This design was run with a modified .lib file in place of the original IHP SG13G2 PDK's. Gate delays, capacitances and power were changed (see the excerpt below), so these are not the results of the original IHP SG13G2. The PDK's .lef, .gds and wire RC files are unchanged.

### config.mk
export PLATFORM = ihp-sg13g2
export DESIGN_NAME = hazard_stall_ctrl
export DESIGN_NICKNAME = d
export VERILOG_FILES = /design/src/rtl/hazard_stall_ctrl.sv
export SDC_FILE = /design/constraint.sdc
export NUM_CORES = 1
export LEC_CHECK = 0
export ABC_AREA = 1
export BUFFER_PORTS_ARGS = -buffer_cell sg13g2_buf_2
export CORE_MARGIN = 24
export CORE_UTILIZATION = 56
export DETAILED_ROUTE_END_ITERATION = 6
export LIB_FILES = /design/modified/sg13g2_stdcell_typ_1p20V_25C.lib
export PLACE_DENSITY_LB_ADDON = 0.25
export SYNTH_ARGS = -nofsm -noshare
export SYNTH_HDL_FRONTEND = slang
export SYNTH_SLANG_ARGS = --single-unit
### constraint.sdc
create_clock -name clk_i -period 1.1 [get_ports clk_i]
set_clock_uncertainty 0.2 [all_clocks]
set_input_delay 0 -clock clk_i [delete_from_list [all_inputs] [get_ports clk_i]]
set_output_delay 0 -clock clk_i [all_outputs]
set_load 0.01 [all_outputs]
### src/rtl/hazard_stall_ctrl.sv
// hazard_stall_ctrl: load-use bubble injection, branch flush and data-memory freeze for the 5-stage pipeline
module hazard_stall_ctrl #(
  parameter int MEM_TIMEOUT = 255,
  parameter int CNT_W = 16
) (
  input  logic             clk_i,
  input  logic             rst_i,
  input  logic [4:0]       ID_RS_i,
  input  logic [4:0]       ID_RT_i,
  input  logic             EX_MemRead_i,
  input  logic [4:0]       EX_Rt_i,
  input  logic             Branch_taken_i,
  input  logic             Dmem_req_i,
  input  logic             Dmem_ack_i,
  output logic             PC_Write_o,
  output logic             IFID_Write_o,
  output logic             IFID_Flush_o,
  output logic             IDEX_Bubble_o,
  output logic             Mem_Stall_o,
  output logic             Mem_Err_o,
  output logic [CNT_W-1:0] Stall_cnt_o
);
  typedef enum logic {RUN, MEM_WAIT} state_t;
  localparam logic [15:0] TO = 16'(MEM_TIMEOUT);
  state_t state, state_nx;
  logic [15:0] waitcnt;
  logic memwait, loaduse, timeout, pc_write;
  always_comb begin
    loaduse = EX_MemRead_i & (EX_Rt_i != 5'd0) & ((EX_Rt_i == ID_RS_i) | (EX_Rt_i == ID_RT_i));
    memwait = (state == RUN) ? Dmem_req_i & ~Dmem_ack_i : ~Dmem_ack_i & (waitcnt < TO);
    timeout = (state == MEM_WAIT) & ~Dmem_ack_i & (waitcnt == TO);
    state_nx = (state == RUN) ? ((Dmem_req_i & ~Dmem_ack_i) ? MEM_WAIT : RUN)
                              : ((Dmem_ack_i | timeout) ? RUN : MEM_WAIT);
    pc_write = ~rst_i & ~memwait & ~loaduse;
    PC_Write_o = pc_write;
    IFID_Write_o = pc_write;
    // a branch alongside a load-use is dropped: its operands are not valid yet
    IFID_Flush_o = pc_write & Branch_taken_i;
    IDEX_Bubble_o = rst_i | (~memwait & loaduse);
    Mem_Stall_o = ~rst_i & memwait;
  end
  always_ff @(posedge clk_i) begin
    if (rst_i) begin
      state <= RUN;
      waitcnt <= '0;
      Stall_cnt_o <= '0;
      Mem_Err_o <= 1'b0;
    end else begin
      state <= state_nx;
      waitcnt <= (state == RUN) ? '0 : waitcnt + 16'd1;
      Stall_cnt_o <= (~pc_write & ~&Stall_cnt_o) ? Stall_cnt_o + CNT_W'(1) : Stall_cnt_o;
      Mem_Err_o <= Mem_Err_o | timeout;
    end
  end
endmodule

### ihp-sg13g2_excerpts/config.mk
# From ihp-sg13g2/config.mk (excerpt)
# A value set with ?= is a default, which the design's own settings replace.
export DONT_USE_CELLS += \
sg13g2_lgcp_1 \
sg13g2_sighold \
sg13g2_slgcp_1 \
sg13g2_dfrbp_2
export CORE_MARGIN ?= 17.5
export PLACE_DENSITY ?= 0.65
export MIN_ROUTING_LAYER    ?= Metal2
export MAX_ROUTING_LAYER    ?= Metal5
### ihp-sg13g2_excerpts/tech.lef
# From ihp-sg13g2/lef/sg13g2_tech.lef (excerpt)
LAYER Metal1
  TYPE ROUTING ;
  DIRECTION HORIZONTAL ;
  PITCH 0.42 ;
  WIDTH 0.16 ;
END Metal1
LAYER Metal2
  TYPE ROUTING ;
  DIRECTION VERTICAL ;
  PITCH 0.48 ;
  WIDTH 0.20 ;
END Metal2
LAYER Metal3
  TYPE ROUTING ;
  DIRECTION HORIZONTAL ;
  PITCH 0.42 ;
  WIDTH 0.20 ;
END Metal3
LAYER Metal4
  TYPE ROUTING ;
  DIRECTION VERTICAL ;
  PITCH 0.48 ;
  WIDTH 0.20 ;
END Metal4
LAYER Metal5
  TYPE ROUTING ;
  DIRECTION HORIZONTAL ;
  PITCH 0.42 ;
  WIDTH 0.20 ;
END Metal5
# From ihp-sg13g2/lef/sg13g2_stdcell.lef (excerpt)
SITE CoreSite
  CLASS CORE ;
  SIZE 0.48 BY 3.78 ;
END CoreSite
### ihp-sg13g2_excerpts/setRC.tcl
# From ihp-sg13g2/setRC.tcl (excerpt)
# Resistance in kohm and capacitance in pF, per um of wire. Final timing uses extracted values instead.
set_layer_rc -layer Metal2 -resistance 2.53519E-03 -capacitance 1.69121E-04
set_layer_rc -layer Metal3 -resistance 1.54329E-03 -capacitance 1.82832E-04
set_layer_rc -layer Metal4 -resistance 6.31424E-04 -capacitance 1.66454E-04
set_layer_rc -layer Metal5 -resistance 6.84051E-04 -capacitance 8.57431E-05
set_wire_rc -signal -resistance 2.07259E-03 -capacitance 1.73072E-04
set_wire_rc -clock -resistance 2.48603E-03 -capacitance 1.44812E-04
### ihp-sg13g2_excerpts/modified/cells.lib
/* Modified .lib (not the original IHP SG13G2 values) */
/* Excerpt of the modified library that the flow read. Cells: for some kinds of gate, the type with
   the most instances after synthesis of the first run. Some cells of the worst setup path after
   synthesis of the first run are included. Delay tables are given for some arcs of that path, cut
   to the rows and columns near its slews and loads. Further tables are examples, with their first
   few index points only. Other cells, attributes and tables are omitted. */
/* /design/modified/sg13g2_stdcell_typ_1p20V_25C.lib (modified) */
library (sg13g2_stdcell_typ_1p20V_25C) {
  delay_model : table_lookup;
  capacitive_load_unit (1,pf);
  leakage_power_unit : "1pW";
  time_unit : "1ns";
  voltage_unit : "1V";
  nom_voltage : 1.2;
  power_lut_template (POWER_7x7ds1) {
    variable_1 : input_transition_time;
    variable_2 : total_output_net_capacitance;
  }
  lu_table_template (TIMING_DELAY_7x7ds1) {
    variable_1 : input_net_transition;
    variable_2 : total_output_net_capacitance;
  }
  power_lut_template (passive_POWER_7x1ds1) {
    variable_1 : input_transition_time;
  }
  cell (sg13g2_a21oi_1) {
    area : 9.072;
    cell_leakage_power : 341.141;
    pin (Y) {
      direction : "output";
      function : "!((A1*A2)+B1)";
      max_capacitance : 0.3;
      timing () {
        related_pin : "A1";
        timing_sense : negative_unate;
        timing_type : combinational;
        cell_rise (TIMING_DELAY_7x7ds1) {
          index_1 ("0.0186, 0.0966, 0.174");
          index_2 ("0.001, 0.0234");
          values ( \
            "0.0243933, 0.0929256", \
            "0.0377769, 0.109804", \
            "0.045103, 0.123995" \
          );
        }
      }
    }
    pin (A1) {
      direction : "input";
      capacitance : 0.00325503;
    }
    pin (A2) {
      direction : "input";
      capacitance : 0.00329345;
    }
    pin (B1) {
      direction : "input";
      capacitance : 0.00310855;
    }
  }
  cell (sg13g2_buf_1) {
    area : 7.2576;
    cell_leakage_power : 220.634;
    pin (X) {
      direction : "output";
      function : "A";
      max_capacitance : 0.3;
    }
    pin (A) {
      direction : "input";
      capacitance : 0.00251236;
    }
  }
  cell (sg13g2_buf_4) {
    area : 14.5152;
    pin (X) {
      direction : "output";
      function : "A";
      max_capacitance : 1.2;
      timing () {
        related_pin : "A";
        timing_sense : positive_unate;
        timing_type : combinational;
        cell_rise (TIMING_DELAY_7x7ds1) {
          index_1 ("0.0186, 0.0966, 0.174");
          index_2 ("0.001, 0.0936");
          values ( \
            "0.041809, 0.0864185", \
            "0.0664116, 0.111719", \
            "0.0838207, 0.130587" \
          );
        }
      }
    }
    pin (A) {
      direction : "input";
      capacitance : 0.00410939;
    }
  }
  cell (sg13g2_dfrbpq_1) {
    area : 48.9888;
    cell_leakage_power : 765.774;
    pin (Q) {
      direction : "output";
      function : "IQ";
      max_capacitance : 0.3;
      timing () {
        related_pin : "CLK";
        timing_sense : non_unate;
        timing_type : rising_edge;
        cell_rise (TIMING_DELAY_7x7ds1) {
          index_1 ("0.0186, 0.0966, 0.174");
          index_2 ("0.0234, 0.039, 0.0648");
          values ( \
            "0.124071, 0.148328, 0.188576", \
            "0.145433, 0.169755, 0.209802", \
            "0.15974, 0.184056, 0.224096" \
          );
        }
      }
    }
    pin (CLK) {
      direction : "input";
      capacitance : 0.00307434;
      internal_power () {
        rise_power (passive_POWER_7x1ds1) {
          index_1 ("0.0186, 0.0966, 0.174");
          values ( \
            "0.00972118, 0.00938124, 0.00940447" \
          );
        }
      }
    }
    pin (D) {
      direction : "input";
      capacitance : 0.00157578;
    }
    pin (RESET_B) {
      direction : "input";
      capacitance : 0.00564619;
    }
    ff (IQ,IQN) {
      clear : "RESET_B'";
      clocked_on : "CLK";
      next_state : "D";
    }
  }
  cell (sg13g2_inv_1) {
    area : 5.4432;
    cell_leakage_power : 109.626;
    pin (Y) {
      direction : "output";
      function : "!(A)";
      max_capacitance : 0.3;
      timing () {
        related_pin : "A";
        timing_sense : negative_unate;
        timing_type : combinational;
        cell_fall (TIMING_DELAY_7x7ds1) {
          index_1 ("0.0186, 0.0966, 0.174");
          index_2 ("0.001, 0.0234");
          values ( \
            "0.0113338, 0.0411245", \
            "0.02262, 0.0671745", \
            "0.0287319, 0.0865801" \
          );
        }
      }
      internal_power () {
        related_pin : "A";
        rise_power (POWER_7x7ds1) {
          index_1 ("0.0186, 0.0966");
          index_2 ("0.001, 0.0234, 0.039");
          values ( \
            "0.00109323, 0.00140582, 0.00140152", \
            "0.0010929, 0.00123181, 0.00128701" \
          );
        }
      }
    }
    pin (A) {
      direction : "input";
      capacitance : 0.00289612;
    }
  }
  cell (sg13g2_nand2_2) {
    area : 10.8864;
    cell_leakage_power : 277.829;
    pin (Y) {
      direction : "output";
      function : "!(A*B)";
      max_capacitance : 0.6;
      timing () {
        related_pin : "A";
        timing_sense : negative_unate;
        timing_type : combinational;
        cell_rise (TIMING_DELAY_7x7ds1) {
          index_1 ("0.0186, 0.0966, 0.174");
          index_2 ("0.001, 0.0468, 0.078");
          values ( \
            "0.0198315, 0.0840923, 0.126164", \
            "0.0378027, 0.125471, 0.169003", \
            "0.0464861, 0.158074, 0.206758" \
          );
        }
      }
    }
    pin (A) {
      direction : "input";
      capacitance : 0.00648628;
    }
    pin (B) {
      direction : "input";
      capacitance : 0.00662723;
    }
  }
  cell (sg13g2_nor2_1) {
    area : 7.2576;
    cell_leakage_power : 135.165;
    pin (Y) {
      direction : "output";
      function : "!(A+B)";
      max_capacitance : 0.3;
      timing () {
        related_pin : "B";
        timing_sense : negative_unate;
        timing_type : combinational;
        cell_rise (TIMING_DELAY_7x7ds1) {
          index_1 ("0.0186, 0.0966");
          index_2 ("0.001, 0.0234, 0.039");
          values ( \
            "0.019494, 0.0923362, 0.141887", \
            "0.0320751, 0.111753, 0.16136" \
          );
        }
      }
      internal_power () {
        related_pin : "B";
        rise_power (POWER_7x7ds1) {
          index_1 ("0.0186, 0.0966, 0.174");
          index_2 ("0.001, 0.0234");
          values ( \
            "0.00171762, 0.00203889", \
            "0.00165348, 0.00184412", \
            "0.00177197, 0.00182711" \
          );
        }
      }
    }
    pin (A) {
      direction : "input";
      capacitance : 0.00337515;
    }
    pin (B) {
      direction : "input";
      capacitance : 0.00324016;
    }
  }
  cell (sg13g2_nor3_2) {
    area : 16.3296;
    pin (Y) {
      direction : "output";
      function : "!(A+B+C)";
      max_capacitance : 0.6;
      timing () {
        related_pin : "A";
        timing_sense : negative_unate;
        timing_type : combinational;
        cell_rise (TIMING_DELAY_7x7ds1) {
          index_1 ("0.0186, 0.0966");
          index_2 ("0.001, 0.0468");
          values ( \
            "0.0384012, 0.150982", \
            "0.0521897, 0.166029" \
          );
        }
      }
      timing () {
        related_pin : "C";
        timing_sense : negative_unate;
        timing_type : combinational;
        cell_fall (TIMING_DELAY_7x7ds1) {
          index_1 ("0.0186, 0.0966");
          index_2 ("0.001, 0.0468, 0.078");
          values ( \
            "0.0120537, 0.0412713, 0.0602866", \
            "0.0238648, 0.0668036, 0.0873846" \
          );
        }
      }
    }
    pin (A) {
      direction : "input";
      capacitance : 0.00639326;
    }
    pin (B) {
      direction : "input";
      capacitance : 0.0063845;
    }
    pin (C) {
      direction : "input";
      capacitance : 0.00618475;
    }
  }
  cell (sg13g2_nor4_2) {
    area : 21.7728;
    pin (Y) {
      direction : "output";
      function : "!(A+B+C+D)";
      max_capacitance : 0.6;
      timing () {
        related_pin : "D";
        timing_sense : negative_unate;
        timing_type : combinational;
        cell_rise (TIMING_DELAY_7x7ds1) {
          index_1 ("0.0186, 0.0966, 0.174");
          index_2 ("0.001, 0.0468, 0.078");
          values ( \
            "0.0342462, 0.186953, 0.288544", \
            "0.0475955, 0.201042, 0.303026", \
            "0.0574255, 0.21606, 0.317945" \
          );
        }
      }
    }
    pin (A) {
      direction : "input";
      capacitance : 0.00639236;
    }
    pin (B) {
      direction : "input";
      capacitance : 0.00634605;
    }
    pin (C) {
      direction : "input";
      capacitance : 0.00629599;
    }
    pin (D) {
      direction : "input";
      capacitance : 0.00614271;
    }
  }
  cell (sg13g2_o21ai_1) {
    area : 9.072;
    cell_leakage_power : 345.727;
    pin (Y) {
      direction : "output";
      function : "!((A1+A2)*B1)";
      max_capacitance : 0.3;
      timing () {
        related_pin : "A1";
        timing_sense : negative_unate;
        timing_type : combinational;
        cell_rise (TIMING_DELAY_7x7ds1) {
          index_1 ("0.0186, 0.0966, 0.174");
          index_2 ("0.001, 0.0234, 0.039");
          values ( \
            "0.0374312, 0.125231, 0.185351", \
            "0.053395, 0.143378, 0.203656", \
            "0.063775, 0.158908, 0.219407" \
          );
        }
      }
    }
    pin (A1) {
      direction : "input";
      capacitance : 0.00387728;
    }
    pin (A2) {
      direction : "input";
      capacitance : 0.00384169;
    }
    pin (B1) {
      direction : "input";
      capacitance : 0.00369107;
    }
  }
  cell (sg13g2_tiehi) {
    area : 7.2576;
    cell_leakage_power : 162.585;
    pin (L_HI) {
      direction : "output";
      function : "1";
    }
  }
  cell (sg13g2_xnor2_1) {
    area : 14.5152;
    cell_leakage_power : 309.68;
    pin (Y) {
      direction : "output";
      function : "!(A^B)";
      max_capacitance : 0.3;
      timing () {
        related_pin : "A";
        timing_sense : non_unate;
        timing_type : combinational;
        cell_rise (TIMING_DELAY_7x7ds1) {
          index_1 ("0.0186, 0.0966");
          index_2 ("0.001, 0.0234, 0.039");
          values ( \
            "0.0342695, 0.117441, 0.174099", \
            "0.0516208, 0.137707, 0.194594" \
          );
        }
      }
    }
    pin (A) {
      direction : "input";
      capacitance : 0.00545314;
    }
    pin (B) {
      direction : "input";
      capacitance : 0.00493566;
    }
  }
}
# results with the modified .lib
# == Use of the excerpt's cells after synthesis of the first run ==
# synth_cells_by_type
lib_cell,n,total_area_um2
nor2_1,54,391.9
inv_1,53,288.5
dfrbpq_1,34,1665.6
a21oi_1,11,99.8
xnor2_1,9,130.6
nor4_2,8,174.2
nor3_2,5,81.6
buf_1,4,29.0
nand2_2,2,21.8
o21ai_1,2,18.1
buf_4,1,14.5
tiehi,1,7.3
types not in the excerpt (11),79,774.7
all cells,263,3697.7

# == Slew, load and delay along the worst setup path after synthesis of the first run ==
# No wires, ideal clock.
# synth_launch
path_type,register to register
launch_clock_arrival_ns,0.0000
# synth_arcs
lib_cell,pins,edges,input_transition_ns,output_load_pF,cell_delay_ns,out_arrival_ns
dfrbpq_1,CLK -> Q,rise -> rise,0.0000,0.0258,0.1227,0.1227
inv_2,A -> Y,rise -> fall,0.0631,0.0099,0.0232,0.1458
nor3_2,A -> Y,fall -> rise,0.0164,0.0058,0.0499,0.1957
inv_2,A -> Y,rise -> fall,0.0402,0.0127,0.0216,0.2173
nor4_2,D -> Y,fall -> rise,0.0165,0.0144,0.0787,0.2961
inv_1,A -> Y,rise -> fall,0.0997,0.0059,0.0328,0.3289
nor4_2,D -> Y,fall -> rise,0.0226,0.0112,0.0690,0.3979
inv_1,A -> Y,rise -> fall,0.0857,0.0091,0.0364,0.4343
nor4_2,D -> Y,fall -> rise,0.0263,0.0063,0.0532,0.4875
inv_1,A -> Y,rise -> fall,0.0636,0.0059,0.0263,0.5138
nor4_2,D -> Y,fall -> rise,0.0188,0.0109,0.0674,0.5812
buf_4,A -> X,rise -> rise,0.0842,0.0331,0.0782,0.6594
nor2_1,B -> Y,rise -> fall,0.0305,0.0065,0.0214,0.6808
nor2_1,B -> Y,fall -> rise,0.0163,0.0064,0.0366,0.7173
nor3_2,C -> Y,rise -> fall,0.0394,0.0016,0.0156,0.7330
# synth_path_end
t_arrival_ns,0.7330
required_time_ns,0.8345
slack_ns,0.1015

# results with the modified .lib
==> flow_summary_export.csv, run 1 <==
group,metric,value,unit
worst_setup_path,crit_arrival,0.96,ns
timing,setup_viol,1,
placement,port_buffers,42,
timing,drv_slew,0,
outcome,violations,"negative setup slack",
synthesis,yosys_register_bits,34,
finish,antenna_cells,0,
min_path,min_from,"waitcnt[2]",
timing,fin_tns_setup,-0.000305,ns
worst_setup_path,cp.required,0.96,ns
floorplan,pin_count,43,
finish,register_area,1670,sq um
detailed_routing,drt_pass1_iterations,4,
timing,maxSlewHeadroom,94.6,%
finish,fill_cells,188,
detailed_routing,drt-total-wl,8970,um
pwr,leakage,186,nW
worst_setup_path,r2r-end,"waitcnt[15]",
synthesis,synthTopCellsByArea,"dfrbpq_1, nor2_1, nor3_1, inv_1, nor4_2",
timing,rsz0062_at_grt,"yes",
min_path,min_path_cells,3,
grt,global_route.usage.metal2,18.5,%
min_path,hold_end,"waitcnt[2]",
clock_tree,clk_pin_slew,0.02,ns
finish,layout.cells.most_common_list,"inv_1, buf_2, nor2_1",
placement,dp_hpwl,5400,um
pwr,max-vdd-ir-drop,6120,uV
placement,placedCellCount,345,
timing,final.setup.worst_slack,-0.000305,ns
worst_setup_path,critical_path.endpoint_type,"flip-flop",
clock_tree,cts_buffers,9,
detailed_routing,via_per_inst,5.30,
worst_setup_path,path_max_fanout,4,
detailed_routing,num_vias,2214,
detailed_routing,drtAntennaViolNets,0,
min_path,min_path_type,"flip-flop to flip-flop",
grt,grt_pass1_vias,2097,
worst_setup_path,path_class,"flip-flop to flip-flop",
finish,finish.instance_area,5430,sq um
finish,final_cells,418,
worst_setup_path,cp-startpoint,"waitcnt[0]",
grt,grt_use_metal4,0.256,%
synthesis,synth_largest_area_cell,"dfrbpq_1",
clock_tree,worstSkewPairLatency,0.13,ns
worst_setup_path,reg2reg_depth,16,
synthesis,netlist_instances,263,
floorplan,initial_core_util,60.3,%
pwr,power,2.39,mW
detailed_routing,wire_per_inst,21.5,um
grt,track_usage,6.97,%
worst_setup_path,r2r_slack,-0.0003,ns
grt,grt.busiest_layer,"Metal2",
clock_tree,cts_sinks,34,
floorplan,rows,20,
worst_setup_path,r2r_start,"waitcnt[0]",
finish,drive_gt1_share,26.1,%
finish,multi_input_area,1690,sq um
worst_setup_path,slowest_delay,0.11,ns
finish,area_growth,46.7,%
finish,final_common_cell,"inv_1",
outcome,status,"finished with violations",
floorplan,tap_cells,0,
grt,grt_max_degree,9,
detailed_routing,drc,0,
floorplan,dieWidth,129,um
detailed_routing,drt-initial-drc-count,136,
worst_setup_path,startpoint_type,"flip-flop",
synthesis,ys_types,23,
placement,place_ws,0.0184,ns
floorplan,dieArea,16700,sq um
clock_tree,tritoncts,"built",
worst_setup_path,cpLargestDelayFamily,"simple AND/OR/NAND/NOR gates",
timing,fin_crit,1.10,ns
placement,place.gp.congestion,0.543,
worst_setup_path,path_buf_inv,7,
synthesis,yosysSeqAreaShare,45.0,%
timing,fmax,909,MHz
grt,metal3_usage,10.1,%
clock_tree,cts_root_buffer,"buf_4",
pwr,p_per_area,440,nW/um^2
worst_setup_path,crit_chain,"nand2_2, nor2_2, inv_2, nor2_2, inv_2, nor2_2, inv_2, nor4_2, buf_2, inv_4, nor4_2, inv_2, nor4_2, inv_1, nor3_2, nor3_2",
worst_setup_path,cpMostUsedCell,"inv_2",
finish,fin_nets,435,
timing,timing.final.crit_share,100,%
grt,grt_antenna_before_repair,0,
timing,drv_fanout,0,
synthesis,syn-cell-area,3700,sq um
job,max-cap-violations,0,
clock_tree,htreeDepth,3,
clock_tree,cts_buffer_depth,2,
grt,grt_pass1_wl,12700,um
synthesis,syn_area_per_cell,14.1,sq um
floorplan,die_h,129,um
synthesis,yosysWarningCount,1,
synthesis,synth_top_area_share,45.0,%
timing,tightestPinTransition,0.136,ns
placement,placed_cell_area,4350,sq um
worst_setup_path,critPathSlowestCell,"dfrbpq_2",
floorplan,core,6130,sq um
timing,hold_viol,0,
grt,overflow,0,
[registers in the layout, indices dropped and copies added, names as in the netlist]
signal       cells
Stall_cnt_o     16
waitcnt         16
Mem_Err_o        1
state            1
[synth_stat cells]
| cell type | count |
|---|---|
| buf_1 | 4 |
| nor2_1 | 54 |
| nor4_1 | 7 |
| nand2_1 | 2 |
| a21oi_2 | 1 |
| inv_1 | 53 |
| nor3_1 | 38 |
| nor2_2 | 4 |
| dfrbpq_1 | 34 |
| buf_4 | 1 |
| nand2_2 | 2 |
| nor4_2 | 8 |
| inv_2 | 8 |
| nor3_2 | 5 |
| a221oi_1 | 1 |
| buf_8 | 1 |
| xor2_1 | 5 |
| nor2b_2 | 1 |
| nor2b_1 | 11 |
| tiehi | 1 |
| a21oi_1 | 11 |
| xnor2_1 | 9 |
| o21ai_1 | 2 |
[tightest hold or removal path, stage by stage, from the launching register on]
cell      delay [ns]
dfrbpq_1        0.10
inv_1           0.02
nor2_2          0.04
nor3_1          0.02
[where the power goes]
group / internal [mW] / switching, mW / total, mW
logic: 0.107 / 0.146 / 0.253
clock network: 0.284 / 0.326 / 0.610
registers: 1.51 / 0.0183 / 1.53
[cell type report]
type	instances	share of cell area, %
multi-input combinational	161	31.1
inverter	61	6.45
clock buffer	15	3.41
timing repair buffer	113	23.6
tie	34	4.55
sequential	34	30.8
[cell families after synthesis]
logic type / synth area share (%)
xor+xnor: 5.50
simple gates: 34.1
buf+inv: 11.2
compound gates: 3.97
other cells: 0.196
flops: 45.0
[worst max path at each step]
stage                      to  slack, ns  cells after the start
2_1_floorplan  Stall_cnt_o[4]       0.10                     14
3_3_place_gp   Stall_cnt_o[5]       0.05                     12
3_5_place_dp   Stall_cnt_o[6]       0.02                     12
4_1_cts          IFID_Flush_o      0.007                     16
5_1_grt           waitcnt[15]      -0.06                     16
6_report          waitcnt[15]    -0.0003                     16
[metrics by stage]
stage                     hold slack (ns)  util (%)
after floorplan                    -0.160         -
after global placement            -0.0830      71.0
after detailed placement          -0.0795      71.0
after CTS                        0.000871      84.6
after global routing               0.0158      88.5
final                             0.00239      88.5
[per-layer routing]
| layer | part of all wire (%) | routed length, um |
|---|---|---|
| Metal5 | 0 | 0 |
| Metal2 | 55 | 4910 |
| Metal3 | 40 | 3590 |
| Metal4 | 5.3 | 475 |
[what timing repair did]
| action | in CTS | in global routing |
|---|---|---|
| setup endpoints to repair | 1 | 24 |
| pin swaps | 1 | 8 |
| hold buffers | 39 | 1 |
| setup buffers | 1 | 18 |
| gates resized for setup | 2 | 23 |
| hold endpoints to repair | 36 | 1 |
No activity file was read; power rests on OpenSTA's default activity.
==> inputs of run 2 (changes only) <==
- ABC_AREA: 1 -> not set
- CORE_UTILIZATION: 56 -> 55
# results with the modified .lib
==> run 2 against run 1 <==
  * The run ends with negative hold slack unresolved
  * Critical path depth down 7
  * Routed wire length is 16% lower
  * Via count decreased by 16%
  * Register-to-register slack better by 0.02 ns
  * Worst setup slack better by 0.024 ns
  * First-iteration DRC count is 22% higher
  * Count of clock-buffer cells in the layout is the same
  * Maximum frequency up 2.2%
  * Area after synthesis is 6.4% lower
  * Power fell by 4.9%
  * Global-route usage down 0.51 points
==> flow_summary_export.csv, run 2 <==
group,metric,value,unit
outcome,status,"finished with violations",
outcome,violations,"negative hold slack",
detailed_routing,drc,0,
synthesis,synthMuxAreaShare,4.20,%
worst_setup_path,startpoint_type,"flip-flop",
timing,drv_slew,0,
synthesis,ys_types,30,
grt,grt_antenna_before_repair,0,
clock_tree,clk_pin_slew,0.02,ns
clock_tree,cts_sinks,34,
timing,fin_crit,1.08,ns
pwr,internal-power,1.85,mW
timing,final.setup.worst_slack,0.0238,ns
detailed_routing,metal2_length,3950,um
min_path,min_path_type,"flip-flop to flip-flop",
pwr,power,2.27,mW
clock_tree,cts_buffers,9,
synthesis,synth_top_area_share,48.1,%
timing,hold_viol,2,
detailed_routing,drtAntennaViolNets,0,
finish,multi_input_area,1680,sq um
placement,place_ws,0.0207,ns
worst_setup_path,slowest_delay,0.22,ns
synthesis,synth_common_cells,"nor2_1, dfrbpq_1, xor2_1",
detailed_routing,wl_metal4,253,um
synthesis,synth_largest_area_cell,"dfrbpq_1",
timing,drv_fanout,0,
synthesis,synth_ff_type,"dfrbpq_1",
worst_setup_path,critPathSlowestCell,"dlygate4sd3_1",
worst_setup_path,crit_chain,"and4_2, buf_2, nand2_2, buf_2, inv_2, and2_1, buf_1, nor4_1, dlygate4sd3_1",
synthesis,synth_compound_area_share,5.92,%
finish,top_regs,"Stall_cnt_o (16), waitcnt (16)",
synthesis,yosysWarningCount,1,
floorplan,initial_core_util,57.8,%
worst_setup_path,path_buf_inv,5,
finish,fin_nets,367,
job,max-cap-violations,0,
finish,register_area,1680,sq um
floorplan,tap_cells,0,
clock_tree,htreeDepth,3,
floorplan,core,5990,sq um
worst_setup_path,cpLargestDelayFamily,"buffers and inverters",
detailed_routing,wl_metal3,3300,um
worst_setup_path,cp.required,0.96,ns
timing,fin_tns_setup,0,ns
detailed_routing,num_vias,1857,
finish,antenna_cells,0,
floorplan,dieArea,16200,sq um
timing,hold_ws,-0.00422,ns
timing,maxSlewHeadroom,92.7,%
pwr,p_switching,426,uW
worst_setup_path,path_max_fanout,3,
floorplan,rows,20,
placement,place.gp.congestion,0.576,
worst_setup_path,crit_arrival,0.94,ns
detailed_routing,wire_per_inst,21.5,um
pwr,switching_share,18.8,%
synthesis,synth_most_common_cell,"nor2_1",
pwr,leakage,235,nW
floorplan,die_h,127,um
finish,area_growth,41.6,%
synthesis,syn_area_per_cell,16.4,sq um
pwr,seq_power_share,65.8,%
pwr,max-vdd-ir-drop,2820,uV
floorplan,pin_count,43,
detailed_routing,via_per_inst,5.31,
clock_tree,cts_root_buffer,"buf_4",
clock_tree,cts_buffer_depth,2,
finish,drive_gt1_share,23.4,%
placement,dp_hpwl,5100,um
detailed_routing,drt-total-wl,7510,um
detailed_routing,drt_pass1_iterations,4,
grt,grt_pass1_vias,1835,
clock_tree,tritoncts,"built",
placement,port_buffers,42,
grt,track_usage,6.45,%
synthesis,synthTopCellsByArea,"dfrbpq_1, xor2_1, nor2_1, mux2_1, nand3_1",
grt,grt_max_degree,9,
grt,grt_pass1_wl,11500,um
floorplan,dieWidth,127,um
synthesis,synth_comb_area_leader,"simple AND/OR/NAND/NOR gates",
finish,final_common_cell,"buf_2",
synthesis,synth_xor_area_share,10.5,%
timing,rsz0062_at_grt,"yes",
detailed_routing,drt-initial-drc-count,166,
clock_tree,worstSkewPairLatency,0.12,ns
synthesis,synth-simple-area-share,27.3,%
synthesis,netlist_instances,211,
pwr,pwr-share-comb,7.7,%
synthesis,yosys_register_bits,34,
timing,fmax,929,MHz
timing,timing.final.crit_share,97.8,%
finish,fill_cells,218,
finish,layout.cells.most_common_list,"buf_2, nor2_1, tiehi",
worst_setup_path,path_class,"flip-flop to flip-flop",
pwr,p_clk_share,26.4,%
timing,tightestPinTransition,0.182,ns
synthesis,yosysSeqAreaShare,48.1,%
worst_setup_path,cpMostUsedCell,"buf_2",
pwr,p_per_area,464,nW/um^2
worst_setup_path,critical_path.endpoint_type,"flip-flop",
grt,overflow,0,
synthesis,syn-cell-area,3460,sq um
timing,setup_viol,0,
==> run 2: cell count changes after synthesis, moves of 7 or more <==
| cell | previous run | this run |
|---|---|---|
| xor2_1 | 5 | 21 |
| and4_1 | 0 | 7 |
| nor2_1 | 54 | 39 |
| nor3_1 | 38 | 6 |
| nand3_1 | 0 | 13 |
| inv_1 | 53 | 10 |
| nand4_1 | 0 | 10 |
| inv_2 | 8 | 1 |
| mux2_1 | 0 | 8 |
| nor4_2 | 8 | 0 |
==> run 2: final cells by class <==
class                   instances  area share, %
multi-input cells             157           34.3
flip-flops and latches         34           34.2
repair buffers                 99           21.3
tie cells                      34           5.04
clock buffers                  15           3.78
inverters                      11           1.33
==> run 2: kinds of logic after synthesis <==
logic type	Yosys count
AND/OR/NAND/NOR	105
XOR/XNOR	25
multiplexers	8
other	1
flip-flops	34
AO/OA/AOI/OAI	19
buffers and inverters	19
==> run 2: what timing repair did <==
action	in CTS	in global routing
setup endpoints to repair	1	16
hold buffers	24	1
pin swaps	0	13
gates resized for setup	0	20
hold endpoints to repair	37	1
setup buffers	1	15
==> run 2: worst min-delay path, cell delays in order (launching register included) <==
cell,delay (ns)
dfrbpq_2,0.11
xor2_1,0.05
nor2_1,0.02
==> run 2: final timing paths <==
| kind | from | end | slack, ns | cells past startpoint |
|---|---|---|---|---|
| worst max register to register | waitcnt[2] | state | 0.02 | 9 |
| worst min-delay path | waitcnt[5] | waitcnt[5] | -0.004 | 2 |
| worst min register to register | waitcnt[5] | waitcnt[5] | -0.004 | 2 |
| worst max-delay path | waitcnt[2] | state | 0.02 | 9 |
==> run 2: through the flow <==
step	utilization (%)	hold slack, ns	instances	instance area [sq um]
after global routing	81.8	0.00687	350	4900
after CTS	79.0	0.000288	335	4730
after global placement	69.2	-0.117	295	4150
after detailed placement	69.2	-0.117	295	4150
after floorplan	-	-0.175	244	3700
final	81.8	-0.00422	350	4900
==> run 2: power by group through the flow <==
stage	sequential (mW)	combinational, mW	clock, mW
global placement	1.50	0.137	0
global route	1.50	0.195	0.671
floorplan	1.51	0.0840	0
finish	1.50	0.176	0.600
CTS	1.49	0.158	0.616
detailed placement	1.51	0.140	0
==> run 2: metal layers <==
| layer | track usage (%) | part of all wire (%) |
|---|---|---|
| Metal5 | 0 | 0.027 |
| Metal4 | 0 | 3.4 |
| Metal3 | 10.3 | 44 |
| Metal2 | 16.2 | 53 |
==> inputs of run 3 (changes only) <==
--- a/constraint.sdc
+++ b/constraint.sdc
@@ -3,3 +3,3 @@
 set_input_delay 0 -clock clk_i [delete_from_list [all_inputs] [get_ports clk_i]]
 set_output_delay 0 -clock clk_i [all_outputs]
-set_load 0.01 [all_outputs]
+set_load 0.1 [all_outputs]
# results with the modified .lib
==> run 3 against run 2 <==
  * The run still ends with negative hold slack unresolved
  * Utilization up 0.18 points
  * Register-to-register slack worse by 0.02 ns
  * Power up 4.8%
  * Clock power is 6.5% higher
  * Count of clock-buffer cells in the layout grew 1
==> flow_summary_export.csv, run 3 (same netlist as run 2, synthesis figures left out) <==
group,metric,value,unit
outcome,status,"finished with violations",
outcome,violations,"negative hold slack",
finish,final_common_cell,"buf_2",
clock_tree,cts_buffer_depth,2,
timing,tightestPinTransition,0.146,ns
floorplan,rows,20,
placement,place.gp.congestion,0.567,
pwr,switching_share,22.1,%
worst_setup_path,reg2reg_depth,7,
worst_setup_path,r2r_slack,0.002,ns
job,max-cap-violations,0,
floorplan,dieWidth,127,um
detailed_routing,drt-initial-drc-count,152,
clock_tree,worstSkewPairLatency,0.13,ns
worst_setup_path,path_class,"flip-flop to flip-flop",
detailed_routing,drt_pass1_iterations,4,
timing,final.setup.worst_slack,0.00234,ns
detailed_routing,drt-total-wl,7940,um
clock_tree,clk_pin_slew,0.03,ns
finish,final_cells,344,
finish,drive_gt1_share,26.5,%
clock_tree,htreeDepth,3,
pwr,leakage,225,nW
floorplan,die_h,127,um
finish,top_regs,"Stall_cnt_o (16), waitcnt (16)",
detailed_routing,drc,0,
worst_setup_path,critPathSlowestCell,"dlygate4sd3_1",
min_path,min_from,"Stall_cnt_o[11]",
pwr,seq_power_share,62.9,%
placement,placedCellCount,291,
placement,placed_cell_area,4160,sq um
grt,grt_max_degree,9,
timing,fmax,911,MHz
pwr,p_per_area,485,nW/um^2
detailed_routing,wire_per_inst,23.1,um
floorplan,pin_count,43,
floorplan,core,5990,sq um
pwr,p_switching,527,uW
timing,drv_slew,0,
pwr,p_clk_share,26.8,%
placement,dp_hpwl,5020,um
worst_setup_path,path_max_fanout,5,
timing,rsz0062_at_grt,"yes",
worst_setup_path,critical_path.endpoint_type,"flip-flop",
min_path,min_path_cells,2,
grt,grt_pass1_vias,1859,
placement,place_ws,0.0507,ns
grt,track_usage,6.85,%
clock_tree,cts_sinks,34,
detailed_routing,num_vias,1926,
placement,port_buffers,42,
worst_setup_path,startpoint_type,"flip-flop",
pwr,power,2.38,mW
min_path,min_path_type,"flip-flop to flip-flop",
pwr,internal-power,1.85,mW
worst_setup_path,slowest_delay,0.21,ns
floorplan,dieArea,16200,sq um
floorplan,tap_cells,0,
clock_tree,tritoncts,"built",
finish,area_growth,42.0,%
worst_setup_path,r2r-end,"Mem_Err_o",
grt,overflow,0,
clock_tree,cts_root_buffer,"buf_4",
clock_tree,cts_buffers,9,
finish,finish.instance_area,4910,sq um
floorplan,initial_core_util,57.8,%
timing,drv_fanout,0,
finish,fin_nets,360,
grt,grt_pass1_wl,12100,um
finish,layout.cells.most_common_list,"buf_2, nor2_1, tiehi",
timing,setup_viol,0,
pwr,max-vdd-ir-drop,3390,uV
min_path,hold_end,"Stall_cnt_o[11]",
worst_setup_path,cp.required,0.96,ns
worst_setup_path,crit_arrival,0.96,ns
worst_setup_path,crit_chain,"nor3_1, and4_2, buf_1, and2_1, a21oi_1, nor2_1, dlygate4sd3_1",
timing,hold_viol,2,
timing,fin_crit,1.10,ns
timing,timing.final.crit_share,99.8,%
detailed_routing,drtAntennaViolNets,0,
worst_setup_path,r2r_start,"waitcnt[8]",
pwr,pwr-share-comb,10.2,%
timing,maxSlewHeadroom,94.2,%
grt,grt_antenna_before_repair,0,
finish,antenna_cells,0,
detailed_routing,via_per_inst,5.60,
timing,hold_ws,-0.000744,ns
-- run 3: cell types whose count changed in the layout (fill, tap and decap cells not counted), sizes merged --
cell,delta
buf,-10
dlygate4sd2,+1
dlygate4sd3,+3
-- run 3: through the flow --
stage / TNS (ns) / util, %
after global routing: -0.287 / 82.0
after CTS: 0 / 80.3
after floorplan: -0.00710 / -
after detailed placement: 0 / 69.5
final: 0 / 82.0
after global placement: 0 / 69.5
-- run 3: cell type report --
| type | count | area (sq um) |
|---|---|---|
| inverter | 11 | 67.1 |
| tie | 34 | 247 |
| sequential | 34 | 1700 |
| multi-input combinational | 157 | 1690 |
| timing repair buffer | 92 | 1020 |
| fill | 228 | 1080 |
| clock buffer | 16 | 192 |
-- run 3: worst max path at each step --
stage,slack [ns],startpoint,cells past startpoint,to
6_report,0.002,waitcnt[8],7,Mem_Err_o
4_1_cts,0.02,waitcnt[0],6,Stall_cnt_o[14]
5_1_grt,-0.05,waitcnt[11],7,Mem_Err_o
3_3_place_gp,0.08,waitcnt[12],7,Stall_cnt_o[11]
2_1_floorplan,-0.007,waitcnt[12],5,IDEX_Bubble_o
3_5_place_dp,0.05,Stall_cnt_o[2],6,Stall_cnt_o[14]
-- run 3: layer usage --
layer / wire (um) / GRT usage [%] / vias up
Metal5: 0 / 0 / -
Metal3: 3180 / 9.82 / 82
Metal1: - / - / 977
Metal2: 4350 / 18.6 / 867
Metal4: 415 / 0 / 0
-- run 3: power by group through the flow --
stage,logic (mW),clock network (mW),registers [mW]
floorplan,0.127,0,1.53
global placement,0.206,0,1.51
detailed placement,0.211,0,1.51
CTS,0.230,0.637,1.50
global route,0.262,0.713,1.50
finish,0.243,0.639,1.50
-- run 3: worst max-delay path, delay by kind of cell (launching register included) --
family,cells,cell delay (ns)
compound gates,1,0.05
buf+inv,2,0.26
flops,1,0.12
simple gates,4,0.40
-- run 3: repair_timing --
action	in CTS	in global routing
hold buffers	28	0
setup endpoints to repair	0	17
setup buffers	0	10
gates resized for setup	0	14
endpoints found under the hold margin	31	0
